$ cat config.mk
export PLATFORM = asap7
export DESIGN_NAME = adc_spi_reader
export DESIGN_NICKNAME = d
export VERILOG_FILES = /design/src/rtl/adc_spi_reader.sv
export SDC_FILE = /design/constraint.sdc
export NUM_CORES = 1
export LEC_CHECK = 0
export BUFFER_PORTS_ARGS = -buffer_cell BUFx2_ASAP7_75t_R
export CORE_AREA = 1 1 8.8 9
export CORNER = BC
export CTS_CLUSTER_DIAMETER = 15
export CTS_CLUSTER_SIZE = 25
export DETAILED_ROUTE_END_ITERATION = 8
export DIE_AREA = 0 0 9.8 10
export MAX_ROUTING_LAYER = M5
export PLACE_DENSITY_LB_ADDON = 0.08
export SETUP_SLACK_MARGIN = 2.0
export SLEW_MARGIN = 10
export SYNTH_ARGS = -nofsm -noshare
export SYNTH_HDL_FRONTEND = slang
export SYNTH_SLANG_ARGS = --single-unit
$ cat constraint.sdc
# times in ps, capacitances in fF
create_clock -name clk -period 210 [get_ports clk]
set_input_delay 0 -clock clk [delete_from_list [all_inputs] [get_ports clk]]
set_output_delay 0 -clock clk [all_outputs]
set_load 0.5 [all_outputs]
$ cat src/rtl/adc_spi_reader.sv
// SPI read-frame engine for an ADC128S022-style converter: each rising edge of
// sample_clk runs one FRAME_BITS-long frame and returns the last DATA_WIDTH bits.
module adc_spi_reader #(
  parameter int unsigned SCLK_DIV   = 25,
  parameter int unsigned FRAME_BITS = 16,
  parameter int unsigned DATA_WIDTH = 12
) (
  input  logic                  clk,
  input  logic                  rst,
  input  logic                  sample_clk,
  input  logic [2:0]            channel,
  input  logic                  adc_dout,
  output logic                  adc_cs_n,
  output logic                  adc_sclk,
  output logic                  adc_din,
  output logic [DATA_WIDTH-1:0] sample_data,
  output logic [2:0]            sample_ch,
  output logic                  sample_valid,
  output logic                  busy,
  output logic                  overrun
);

  localparam int unsigned HC_W  = $clog2(SCLK_DIV);
  localparam int unsigned BIT_W = $clog2(FRAME_BITS);
  localparam logic [HC_W-1:0]  HC_LAST  = HC_W'(SCLK_DIV - 1);
  localparam logic [BIT_W-1:0] BIT_LAST = BIT_W'(FRAME_BITS - 1);

  typedef enum logic [1:0] {IDLE, SETUP, SHIFT, HOLD} state_t;

  state_t                  state, state_n;
  logic [HC_W-1:0]         hc, hc_n;
  logic [BIT_W-1:0]        bit_cnt, bit_cnt_n;
  logic [FRAME_BITS-1:0]   cmd_sr, cmd_sr_n, cmd_new;
  logic [FRAME_BITS-1:0]   shift_in, shift_in_n;
  logic [2:0]              ch_lat, ch_lat_n;
  logic                    sample_clk_q;
  logic                    start;
  logic                    cs_n_n, sclk_n, din_n, valid_n, overrun_n;
  logic [DATA_WIDTH-1:0]   data_n;
  logic [2:0]              sch_n;

  assign start = sample_clk & ~sample_clk_q;
  assign busy  = (state != IDLE);

  always_ff @(posedge clk) begin
    if (rst) begin
      state        <= IDLE;
      hc           <= '0;
      bit_cnt      <= '0;
      cmd_sr       <= '0;
      shift_in     <= '0;
      ch_lat       <= '0;
      sample_clk_q <= 1'b1;
      adc_cs_n     <= 1'b1;
      adc_sclk     <= 1'b1;
      adc_din      <= 1'b0;
      sample_data  <= '0;
      sample_ch    <= '0;
      sample_valid <= 1'b0;
      overrun      <= 1'b0;
    end else begin
      state        <= state_n;
      hc           <= hc_n;
      bit_cnt      <= bit_cnt_n;
      cmd_sr       <= cmd_sr_n;
      shift_in     <= shift_in_n;
      ch_lat       <= ch_lat_n;
      sample_clk_q <= sample_clk;
      adc_cs_n     <= cs_n_n;
      adc_sclk     <= sclk_n;
      adc_din      <= din_n;
      sample_data  <= data_n;
      sample_ch    <= sch_n;
      sample_valid <= valid_n;
      overrun      <= overrun_n;
    end
  end

  always_comb begin
    state_n    = state;
    hc_n       = hc;
    bit_cnt_n  = bit_cnt;
    cmd_sr_n   = cmd_sr;
    shift_in_n = shift_in;
    ch_lat_n   = ch_lat;
    cs_n_n     = adc_cs_n;
    sclk_n     = adc_sclk;
    din_n      = adc_din;
    data_n     = sample_data;
    sch_n      = sample_ch;
    valid_n    = 1'b0;
    overrun_n  = start && (state != IDLE);
    cmd_new    = '0;
    cmd_new[FRAME_BITS-3 -: 3] = channel;

    unique case (state)
      IDLE: begin
        if (start) begin
          state_n  = SETUP;
          ch_lat_n = channel;
          cmd_sr_n = cmd_new;
          hc_n     = '0;
          cs_n_n   = 1'b0;
          sclk_n   = 1'b1;
          din_n    = cmd_new[FRAME_BITS-1];
        end
      end
      SETUP: begin
        if (hc == HC_LAST) begin
          state_n   = SHIFT;
          hc_n      = '0;
          bit_cnt_n = '0;
          sclk_n    = 1'b0;
          din_n     = cmd_sr[FRAME_BITS-1];
          cmd_sr_n  = cmd_sr << 1;
        end else begin
          hc_n = hc + 1'b1;
        end
      end
      SHIFT: begin
        // adc_sclk doubles as the half-bit phase: low = first half, high = second
        if (hc == HC_LAST) begin
          hc_n = '0;
          if (!adc_sclk) begin
            sclk_n     = 1'b1;
            shift_in_n = {shift_in[FRAME_BITS-2:0], adc_dout};
          end else if (bit_cnt == BIT_LAST) begin
            state_n   = HOLD;
            bit_cnt_n = '0;
            cs_n_n    = 1'b1;
            din_n     = 1'b0;
            valid_n   = 1'b1;
            data_n    = shift_in[DATA_WIDTH-1:0];
            sch_n     = ch_lat;
          end else begin
            bit_cnt_n = bit_cnt + 1'b1;
            sclk_n    = 1'b0;
            din_n     = cmd_sr[FRAME_BITS-1];
            cmd_sr_n  = cmd_sr << 1;
          end
        end else begin
          hc_n = hc + 1'b1;
        end
      end
      HOLD: begin
        if (hc == HC_LAST) begin
          state_n = IDLE;
          hc_n    = '0;
        end else begin
          hc_n = hc + 1'b1;
        end
      end
      default: state_n = IDLE;
    endcase
  end

endmodule

==> summary.md, run 1 <==
| Metric | Value |
|---|---|
| Status | `complete, no violations` |
| Final Hold Fails | `0` |
| Pwr Density | `19,200 mW/mm^2` |
| Ys Warns | `1` |
| Worst setup path category | `reg2reg` |
| Clock sinks | `52` |
| #FFs+latches synth | `52` |
| Min Tclk post-route | `198 ps` |
| Layout Nets | `298` |
| Setup TNS | `0 ps` |
| CTS tree | `done` |
| Cells after synthesis | `249` |
| Post-Syn Area | `between 30 and 40 sq um` |
| Initial DRC Count | `41` |
| Period utilisation layout | `0.943` |
| Setup WS post-layout | `around 12 ps` |
| DR vias/cell | `6.24` |
| Die H | `10 um` |
| Final number of setup-violating endpoints | `0` |
| H-tree Lvls | `2` |
| Routed wl M4 | `34 um` |
| Final WL | `roughly 520 um` |
| First-pass GRT wire length | `880 um` |
| Predominant post-synthesis flop cell | `DFFHQNx1` |
| Core area | `60.5 sq um` |
| Wirelength per Cell | `around 1.5 um` |
| GPL Wtd Cong | `0.523` |
| Die W | `9.80 um` |
| Skew-Pair Late Insertion Delay | `approximately 42 ps` |
| Slew HR | `0.704` |
| Dpl cells | `between 300 and 400` |
| Total track usage | `0.0893` |
| TritonRoute pass-1 iters | `3` |
| Share of layout cells above drive strength 1 | `0.397` |
| Worst EP required | `244 ps` |
| DP Worst Slack | `15.9 ps` |
| Synthesized area per cell | `between 0.1 and 0.15 sq um` |
| Non-filler cells, final | `350` |
| Die area | `98.0 sq um` |
| RSZ-0062 raised after global routing | `no` |
| Grt ovf | `0` |
| Max Cap Violations | `0` |
| Worst-margin pin slew | `94.8 ps` |
| CP Launch Type | `flop` |
| Inserted Clock Buffers | `5` |
| Worst Setup End Kind | `flop` |
| Area growth, synth to finish | `13.9%` |
| Routed via count | `2,184` |
| Slew Limit Fails | `0` |
| Sequential area share after synthesis | `0.451` |
| Clk buf depth | `2` |
| CTS clk-pin slew, worst paths | `33 ps` |
| # IOs | `28` |
| Vias in the first global route | `2,040` |
| ANT cells | `0` |
| Worst Skew | `4.53 ps` |
| DRC viols | `0` |
| Row count | `29` |
| Largest net degree at the start of global routing | `31` |
| Routed wl M3 | `~230 um` |
| Fraction of registers with async set/reset | `0` |
| Pleak | `0.0249 uW` |
| Root buf cell | `BUFx2` |
| Antenna Nets Post-Route | `0` |
| Mapped Nets | `256` |
| Max Clk Rate | `5050 MHz` |
| M2 wire length | `240 um` |
| CP max FO | `30` |
| Peak VDD IR | `4190 uV` |
| Worst EP arrival | `232 ps` |
| Worst hold path class | `in2reg` |
| Synth cell types | `36` |
| Port bufs | `27` |
| Half-perimeter wire length after placement | `360 um` |
| Initial core utilization | `0.556` |
==> per-stage QoR <==
step                instance area [sq um]  power, uW  hold slack, ps  utilization
floorplan                            33.6        537            5.20            -
global placement                     36.3        550            17.6        0.600
detailed placement                   36.3        550            17.7        0.600
CTS                                  38.3        737            2.47        0.633
global route                         38.3        755           0.732        0.633
finish                               38.3        734            3.32        0.633
==> critical path: stages, from the launching register on <==
cell      delay (ps)
DFFHQNx1          52
INVx3             11
AND5x2            46
AND3x4            43
OA211x2           28
==> worst paths after layout <==
path | from | to | slack (ps) | cells after the start
worst max-delay path | hc[3] | sample_data[3] | 12 | 4
worst max register to register | hc[3] | sample_data[3] | 12 | 4
worst min-delay path | channel[1] | ch_lat[1] | 3 | 4
worst min register to register | cmd_sr[12] | cmd_sr[12] | 42 | 1
==> final cells by class <==
class / instances / area, sq um
clock buffers: 7 / 0.671
clock inverters: 1 / 0.0729
fillers: 323 / 22.2
inverters: 43 / 1.98
multi-input cells: 140 / 15.0
flip-flops and latches: 52 / 15.2
well taps: 58 / 1.69
repair buffers: 49 / 3.70
==> report_power, final <==
part / internal, uW / switching [uW] / total [uW]
clock: 74.0 / 118 / 192
combinational: 65.7 / 78.2 / 144
sequential: 388 / 10.1 / 398
==> registers in the layout, summed over array words and instances (netlist names), 2 cells and up <==
signal / cells
shift_in: 12
bit_cnt: 4
cmd_sr: 5
state: 2
ch_lat: 3
sample_ch: 3
hc: 5
sample_data: 12
==> placed cells by master, fill, tap and decap left out, types with 4 or more instances in the layout <==
master and count:
DFFHQNx1 52, BUFx2 50, INVx1 41, NAND2x1 33, OA211x2 33, AO21x1 11, OA21x2 8, AND2x2 6
AND3x1 6, OR3x1 5, OAI21x1 4, NOR2x1 4, AOI211x1 4, BUFx3 4
==> synth_stat cells (5+ instances only) <==
master,n,share of area
AND2x2,6,0.016
AND3x1,6,0.016
AO21x1,11,0.029
OA211x2,33,0.11
NAND2x1,33,0.086
DFFHQNx1,52,0.45
INVx1,41,0.053
OR3x1,5,0.013
BUFx2,8,0.017
OA21x2,8,0.024
==> per-layer routing <==
layer	GRT usage	part of all wire	vias up
M2	0.166	0.46	1150
M1	-	-	923
M6	-	0	0
M4	0.0222	0.065	18
M3	0.125	0.44	93
M7	-	0	-
M5	0.0219	0.027	0
==> cell families after synthesis <==
family                 count (synthesis)  share of synthesized area
AND/OR/NAND/NOR                       69                      0.200
AO/OA/AOI/OAI                         69                      0.237
buffers and inverters                 57                      0.102
flip-flops                            52                      0.451
XOR/XNOR                               2                    0.00954
==> timing repair <==
action | CTS | global route
endpoints found under the hold margin | 15 | 0
gates resized for setup | 0 | 0
setup buffers | 0 | 0
hold buffers | 17 | 0
endpoints found under the setup margin | 0 | 0
Power figures use the tool's default switching activity.
==> run 2: changes to the inputs <==
CORE_AREA = 1 1 7.6 10.4   (was 1 1 8.8 9)
DIE_AREA = 0 0 8.6 11.4   (was 0 0 9.8 10)
==> run 2 against run 1 <==
Against the previous run:
- clock-buffer cell count unchanged
- non-clock buffer count unchanged
- critical path type unchanged
- power decreased by 0.31%
- via count decreased by 0.64%
- flip-flop and latch count unchanged
- clock skew decreased by 1.0 ps
- clock power about the same
- die area about the same
- cell count increased by 2.9%
- worst setup slack improved by 2.8 ps
- combinational power about the same
==> summary.md, run 2 (same netlist as run 1, synthesis figures left out) <==
| Metric | Value |
|---|---|
| Slew Limit Fails | `0 (unchanged)` |
| Max Cap Violations | `0 (unchanged)` |
| First-pass GRT wire length | `887 um (was 880 um)` |
| Area growth, synth to finish | `14.8% (was 13.9%)` |
| Layout Nets | `298 (unchanged)` |
| Initial DRC Count | `27 (was 41)` |
| Reg2reg end | `shift_in[0] (was sample_data[3])` |
| R2R depth | `8 (was 4)` |
| ANT cells | `0 (unchanged)` |
| Max Clk Rate | `5130 MHz (was 5050 MHz)` |
| Worst hold slack | `2.44 ps (was 3.32 ps)` |
| Slew HR | `0.827 (was 0.704)` |
| # IOs | `28 (unchanged)` |
| Vias in the first global route | `2,096 (was 2,040)` |
| Final Hold Fails | `0 (unchanged)` |
| Period utilisation layout | `0.929 (was 0.943)` |
| Root buf cell | `BUFx2 (unchanged)` |
| Hold_buf cts | `15 (was 17)` |
| Clock sinks | `52 (unchanged)` |
| Die area | `98.0 sq um (about the same)` |
| Inserted Clock Buffers | `5 (unchanged)` |
| DR vias/cell | `6.03 (was 6.24)` |
| Most frequent cells in the layout | `DFFHQNx1, BUFx2, INVx1 (unchanged)` |
| Worst EP required | `245 ps (was 244 ps)` |
| Clk buf depth | `2 (unchanged)` |
| Wirelength per Cell | `1.46 um (was 1.49 um)` |
| Antenna Nets Post-Route | `0 (unchanged)` |
| CP max FO | `22 (was 30)` |
| Commonest non-fill, non-tap cell in the layout | `DFFHQNx1 (unchanged)` |
| TritonRoute pass-1 iters | `3 (unchanged)` |
| Post CTS Setup Buffer Count | `0 (unchanged)` |
| Worst setup path category | `reg2reg (unchanged)` |
| Routed via count | `2,170 (was 2,184)` |
| Grt ovf | `0 (unchanged)` |
| Gr busiest metal | `M3 (was M2)` |
| GPL Wtd Cong | `0.527 (was 0.523)` |
| Status | `complete, no violations (unchanged)` |
| PostCTS Resize Cnt | `0 (unchanged)` |
| DRC viols | `0 (unchanged)` |
| Peak VDD IR | `4670 uV (was 4190 uV)` |
| Half-perimeter wire length after placement | `379 um (was 360 um)` |
| Worst-margin pin slew | `55.2 ps (was 94.8 ps)` |
| Non-filler cells, final | `360 (was 350)` |
| Die W | `8.60 um (was 9.80 um)` |
| Initial core utilization | `0.560 (was 0.556)` |
| Worst Skew | `3.52 ps (was 4.53 ps)` |
| Largest net degree at the start of global routing | `34 (was 31)` |
| Worst setup path end | `shift_in[0] (was sample_data[3])` |
| Worst EP arrival | `230 ps (was 232 ps)` |
| CTS clk-pin slew, worst paths | `31 ps (was 33 ps)` |
| Die H | `11.4 um (was 10 um)` |
| R2r setup slk | `15 ps (was 12 ps)` |
| Worst Setup End Kind | `flop (unchanged)` |
| Setup TNS | `0 ps (unchanged)` |
| Min Tclk post-route | `195 ps (was 198 ps)` |
| Pwr Density | `19,000 mW/mm^2 (was 19,200 mW/mm^2)` |
| CTS tree | `done (unchanged)` |
| Overall power | `732 uW (was 734 uW)` |
| R2R Path Start | `state[1] (was hc[3])` |
| CP Launch Type | `flop (unchanged)` |
| Total track usage | `0.0883 (was 0.0893)` |
| Share of layout cells above drive strength 1 | `0.397 (unchanged)` |
| Worst hold path class | `in2reg (unchanged)` |
| Skew-Pair Late Insertion Delay | `41 ps (was 42 ps)` |
| RSZ-0062 raised after global routing | `no (unchanged)` |
| Dpl cells | `336 (was 325)` |
| Critical Path Source | `state[1] (was hc[3])` |
| Final WL | `527 um (was 522 um)` |
| H-tree Lvls | `2 (unchanged)` |
| Port bufs | `27 (unchanged)` |
| Final number of setup-violating endpoints | `0 (unchanged)` |
| M3 GRT Util | `0.148 (was 0.125)` |
| Core area | `60.0 sq um (was 60.5 sq um)` |
| M2 Track Usage GR | `0.137 (was 0.166)` |
| M4 Use GR | `0.0185 (was 0.0222)` |
| Top Registers | `sample_data x12, shift_in x12 (unchanged)` |
| Row count | `34 (was 29)` |
| Pleak | `0.0249 uW (about the same)` |
## run 2: cell count changes in the layout (fill, tap and decap cells not counted)
cell   delta
BUFx3     +1
BUFx2     -1
## run 2: final cells by class
| cell class | count | area (sq um) |
|---|---|---|
| Fill cell | 328 | 21.4 |
| Sequential cell | 52 | 15.2 |
| Multi-Input combinational cell | 140 | 15.0 |
| Timing Repair Buffer | 49 | 3.72 |
| Inverter | 43 | 1.98 |
| Tap cell | 68 | 1.98 |
| Clock buffer | 7 | 0.671 |
| Clock inverter | 1 | 0.0729 |
## run 2: layer usage
metal  up-vias  routed length [um]
M1         923                   -
M2        1166                 205
M3          65                 280
M4          16                  24
M5           0                  16
M6           0                   0
M7           -                   0
## run 2: report_power, final
group          leakage [uW]  switching (uW)  total [uW]  internal [uW]
Clock              0.000538             116         190           73.8
Combinational        0.0159            78.6         144           65.6
Sequential          0.00847            10.0         398            388
Total                0.0249             204         732            527
## run 2: how the worst min path moves through the flow
stage	start	end	slack [ps]	depth (start not counted)
3_5_place_dp	sample_clk	sample_clk_q	18	2
4_1_cts	channel[0]	ch_lat[0]	0.9	4
2_1_floorplan	channel[0]	cmd_sr[11]	5	1
6_report	channel[2]	ch_lat[2]	2	4
3_3_place_gp	sample_clk	sample_clk_q	18	2
5_1_grt	channel[2]	ch_lat[2]	0.7	4
## run 2: stage by stage
stage,worst slack [ps],utilization,cell area [sq um]
2_1_floorplan,28.1,-,33.6
3_3_place_gp,24.1,0.612,36.7
3_5_place_dp,22.4,0.612,36.7
4_1_cts,15.8,0.642,38.5
5_1_grt,7.71,0.643,38.6
6_report,14.9,0.643,38.6
## run 2: worst max-delay path, cell delays in order (launching register included)
cell and delay, ps:
DFFHQNx1 44, AND2x4 24, INVx6 10, AND3x1 24
NAND2x1 8, BUFx3 28, NAND2x1 12, OA211x2 20
BUFx2 13
==> run 3: changes to the inputs <==
CAP_MARGIN = 20   (was default)
CORE_AREA = 1 1 7.9 10.8   (was 1 1 7.6 10.4)
DIE_AREA = 0 0 8.9 11.8   (was 0 0 8.6 11.4)
clock period = 165 ps   (was 210 ps; I/O delays follow)
==> run 3 against run 2 <==
Against the previous run:
- the run now ends with negative setup slack unresolved
- final area up 12%
- non-clock buffer count increased by 37
- fmax increased by 12%
- die area increased by 7.1%
- worst setup slack lost 24 ps
- sequential share of layout area fell by 4.2 points
- sequential power increased by 27%
- clock-buffer cell count grew 1
- clock power rose by 14%
- via count up 7.8%
- global-route usage grew 0.67 points
- flip-flop and latch count unchanged
- critical path type unchanged
- largest cell class is now multi-input gates
- highest routed layer unchanged
==> summary.md, run 3 (same netlist as run 1, synthesis figures left out) <==
| Metric | Value |
|---|---|
| Status | `complete, but fails checks (was complete, no violations)` |
| Failing checks | `negative setup slack` |
| Max Clk Rate | `5740 MHz (was 5130 MHz)` |
| Worst setup path category | `reg2reg (unchanged)` |
| Worst EP required | `199 ps (was 245 ps)` |
| Die W | `8.90 um (was 8.60 um)` |
| Largest net degree at the start of global routing | `32 (was 34)` |
| TritonRoute pass-1 iters | `4 (was 3)` |
| CTS clk-pin slew, worst paths | `33 ps (was 31 ps)` |
| Peak VDD IR | `5230 uV (was 4670 uV)` |
| Antenna Nets Post-Route | `0 (unchanged)` |
| Wirelength per Cell | `1.45 um (was 1.46 um)` |
| Inserted Clock Buffers | `5 (unchanged)` |
| ANT cells | `0 (unchanged)` |
| CP max FO | `5 (was 22)` |
| Top Registers | `sample_data x12, shift_in x12 (unchanged)` |
| Dpl cells | `367 (was 336)` |
| Family with the most delay on the worst path | `simple AND/OR/NAND/NOR gates (unchanged)` |
| Period utilisation layout | `1.06 (was 0.929)` |
| Pleak | `0.0312 uW (was 0.0249 uW)` |
| Initial core utilization | `0.504 (was 0.560)` |
| Worst-margin pin slew | `52.1 ps (was 55.2 ps)` |
| R2r setup slk | `-9 ps (was 15 ps)` |
| DR vias/cell | `5.84 (was 6.03)` |
| Worst EP arrival | `208 ps (was 230 ps)` |
| Vias in the first global route | `2,288 (was 2,096)` |
| Die H | `11.8 um (was 11.4 um)` |
| Die area | `105 sq um (was 98.0 sq um)` |
| Multi-input logic area | `16.0 sq um (was 15.0 sq um)` |
| Grt ovf | `0 (unchanged)` |
| Final number of setup-violating endpoints | `23 (was 0)` |
| RSZ-0062 raised after global routing | `yes (was no)` |
| Final Hold Fails | `0 (unchanged)` |
| First-pass GRT wire length | `972 um (was 887 um)` |
| Non-filler cells, final | `401 (was 360)` |
| CP Launch Type | `flop (unchanged)` |
| # IOs | `28 (unchanged)` |
| Max Cap Violations | `0 (unchanged)` |
| Core area | `66.7 sq um (was 60.0 sq um)` |
| Slew Limit Fails | `0 (unchanged)` |
| Worst path max stage delay | `43 ps (was 44 ps)` |
| Worst Setup End Kind | `flop (unchanged)` |
| Min Tclk post-route | `174 ps (was 195 ps)` |
| Area growth, synth to finish | `28.8% (was 14.8%)` |
| DP Worst Slack | `-10.6 ps (was 22.4 ps)` |
| Pwr Density | `22,300 mW/mm^2 (was 19,000 mW/mm^2)` |
| Worst Skew | `4.60 ps (was 3.52 ps)` |
| Commonest non-fill, non-tap cell in the layout | `BUFx2 (was DFFHQNx1)` |
| Slew HR | `0.837 (was 0.827)` |
| Initial DRC Count | `68 (was 27)` |
| Skew-Pair Late Insertion Delay | `43 ps (was 41 ps)` |
| Slowest-stage cell, CP | `DFFHQNx1 (unchanged)` |
| Share of layout cells above drive strength 1 | `0.505 (was 0.397)` |
| Row count | `36 (was 34)` |
| Port bufs | `27 (unchanged)` |
| Final WL | `582 um (was 527 um)` |
| CTS tree | `done (unchanged)` |
| Buffers plus inverters on the worst setup path | `3 (unchanged)` |
| Routed via count | `2,340 (was 2,170)` |
| Setup WS post-layout | `-9.14 ps (was 14.9 ps)` |
| Critical Path Most Common Cell | `OAI21x1 (was NAND2x1)` |
| Clk buf depth | `2 (unchanged)` |
| Crit-path cells | `INVx1 > AND5x2 > BUFx6f > OAI21x1 > BUFx3 > OAI21x1 > AND3x1 (was AND2x4 > INVx6 > AND3x1 > NAND2x1 > BUFx3 > NAND2x1 > OA211x2 > BUFx2)` |
| DRC viols | `0 (unchanged)` |
| Worst hold path class | `in2reg (unchanged)` |
| Reg area | `15.2 sq um (about the same)` |
| FILL cells | `371 (was 328)` |
| H-tree Lvls | `2 (unchanged)` |
| Root buf cell | `BUFx2 (unchanged)` |
| Total track usage | `0.0950 (was 0.0883)` |
| GPL Wtd Cong | `0.538 (was 0.527)` |
| Most frequent cells in the layout | `BUFx2, DFFHQNx1, INVx1 (was DFFHQNx1, BUFx2, INVx1)` |
| Half-perimeter wire length after placement | `414 um (was 379 um)` |
| Clock sinks | `52 (unchanged)` |
| Layout Nets | `335 (was 298)` |
-- run 3: changes by cell type in the layout (fill, tap and decap cells not counted), sizes merged --
cell,before,now
BUF,56,94
INV,44,43
-- run 3: layout make-up --
| class | instances | share of cell area |
|---|---|---|
| Timing Repair Buffer | 86 | 0.171 |
| Sequential cell | 52 | 0.351 |
| Multi-Input combinational cell | 140 | 0.369 |
| Tap cell | 72 | 0.0485 |
| Inverter | 43 | 0.0458 |
| Clock buffer | 8 | 0.0145 |
-- run 3: path summary, 6_finish.rpt --
kind                    from    endpoint  cells after the start
hold / removal           rst     overrun                      4
hold reg to reg   cmd_sr[12]  cmd_sr[12]                      1
setup / recovery       hc[4]  bit_cnt[2]                      7
setup reg to reg       hc[4]  bit_cnt[2]                      7
-- run 3: per-layer routing --
metal	global-route usage	vias up	routed length (um)
M4	0.0258	17	33
M3	0.161	69	310
M6	-	0	0
M1	-	997	-
M2	0.139	1257	220
M7	-	-	0
M5	0.0266	0	18
-- run 3: tightest hold or removal path, stage by stage --
cell	delay, ps
BUFx2	10
BUFx2	12
INVx1	18
AND3x1	17
-- run 3: what timing repair did --
item,in CTS,in global routing
pin swaps,8,12
hold endpoints to repair,18,2
cloned,2,0
endpoints found under the setup margin,38,41
hold buffers,15,2
setup buffers,6,1
gates resized for setup,11,2
-- run 3: power breakdown --
group          switching [uW]  internal [uW]  leakage [uW]  total, uW
registers                12.1            495       0.00851        507
clock network             146           71.3      0.000391        217
logic                     118            125        0.0223        243
total                     276            691        0.0312        967
-- run 3: per-stage QoR --
stage / utilization / setup TNS, ps / hold slack, ps / area [sq um] / power [uW]
2_1_floorplan: - / -314 / 5.20 / 34.0 / 693
3_3_place_gp: 0.595 / -113 / 17.5 / 39.7 / 748
3_5_place_dp: 0.595 / -181 / 17.7 / 39.7 / 748
4_1_cts: 0.643 / -150 / 0.167 / 42.9 / 968
5_1_grt: 0.650 / -265 / 0.206 / 43.3 / 992
6_report: 0.650 / -136 / 0.534 / 43.3 / 967
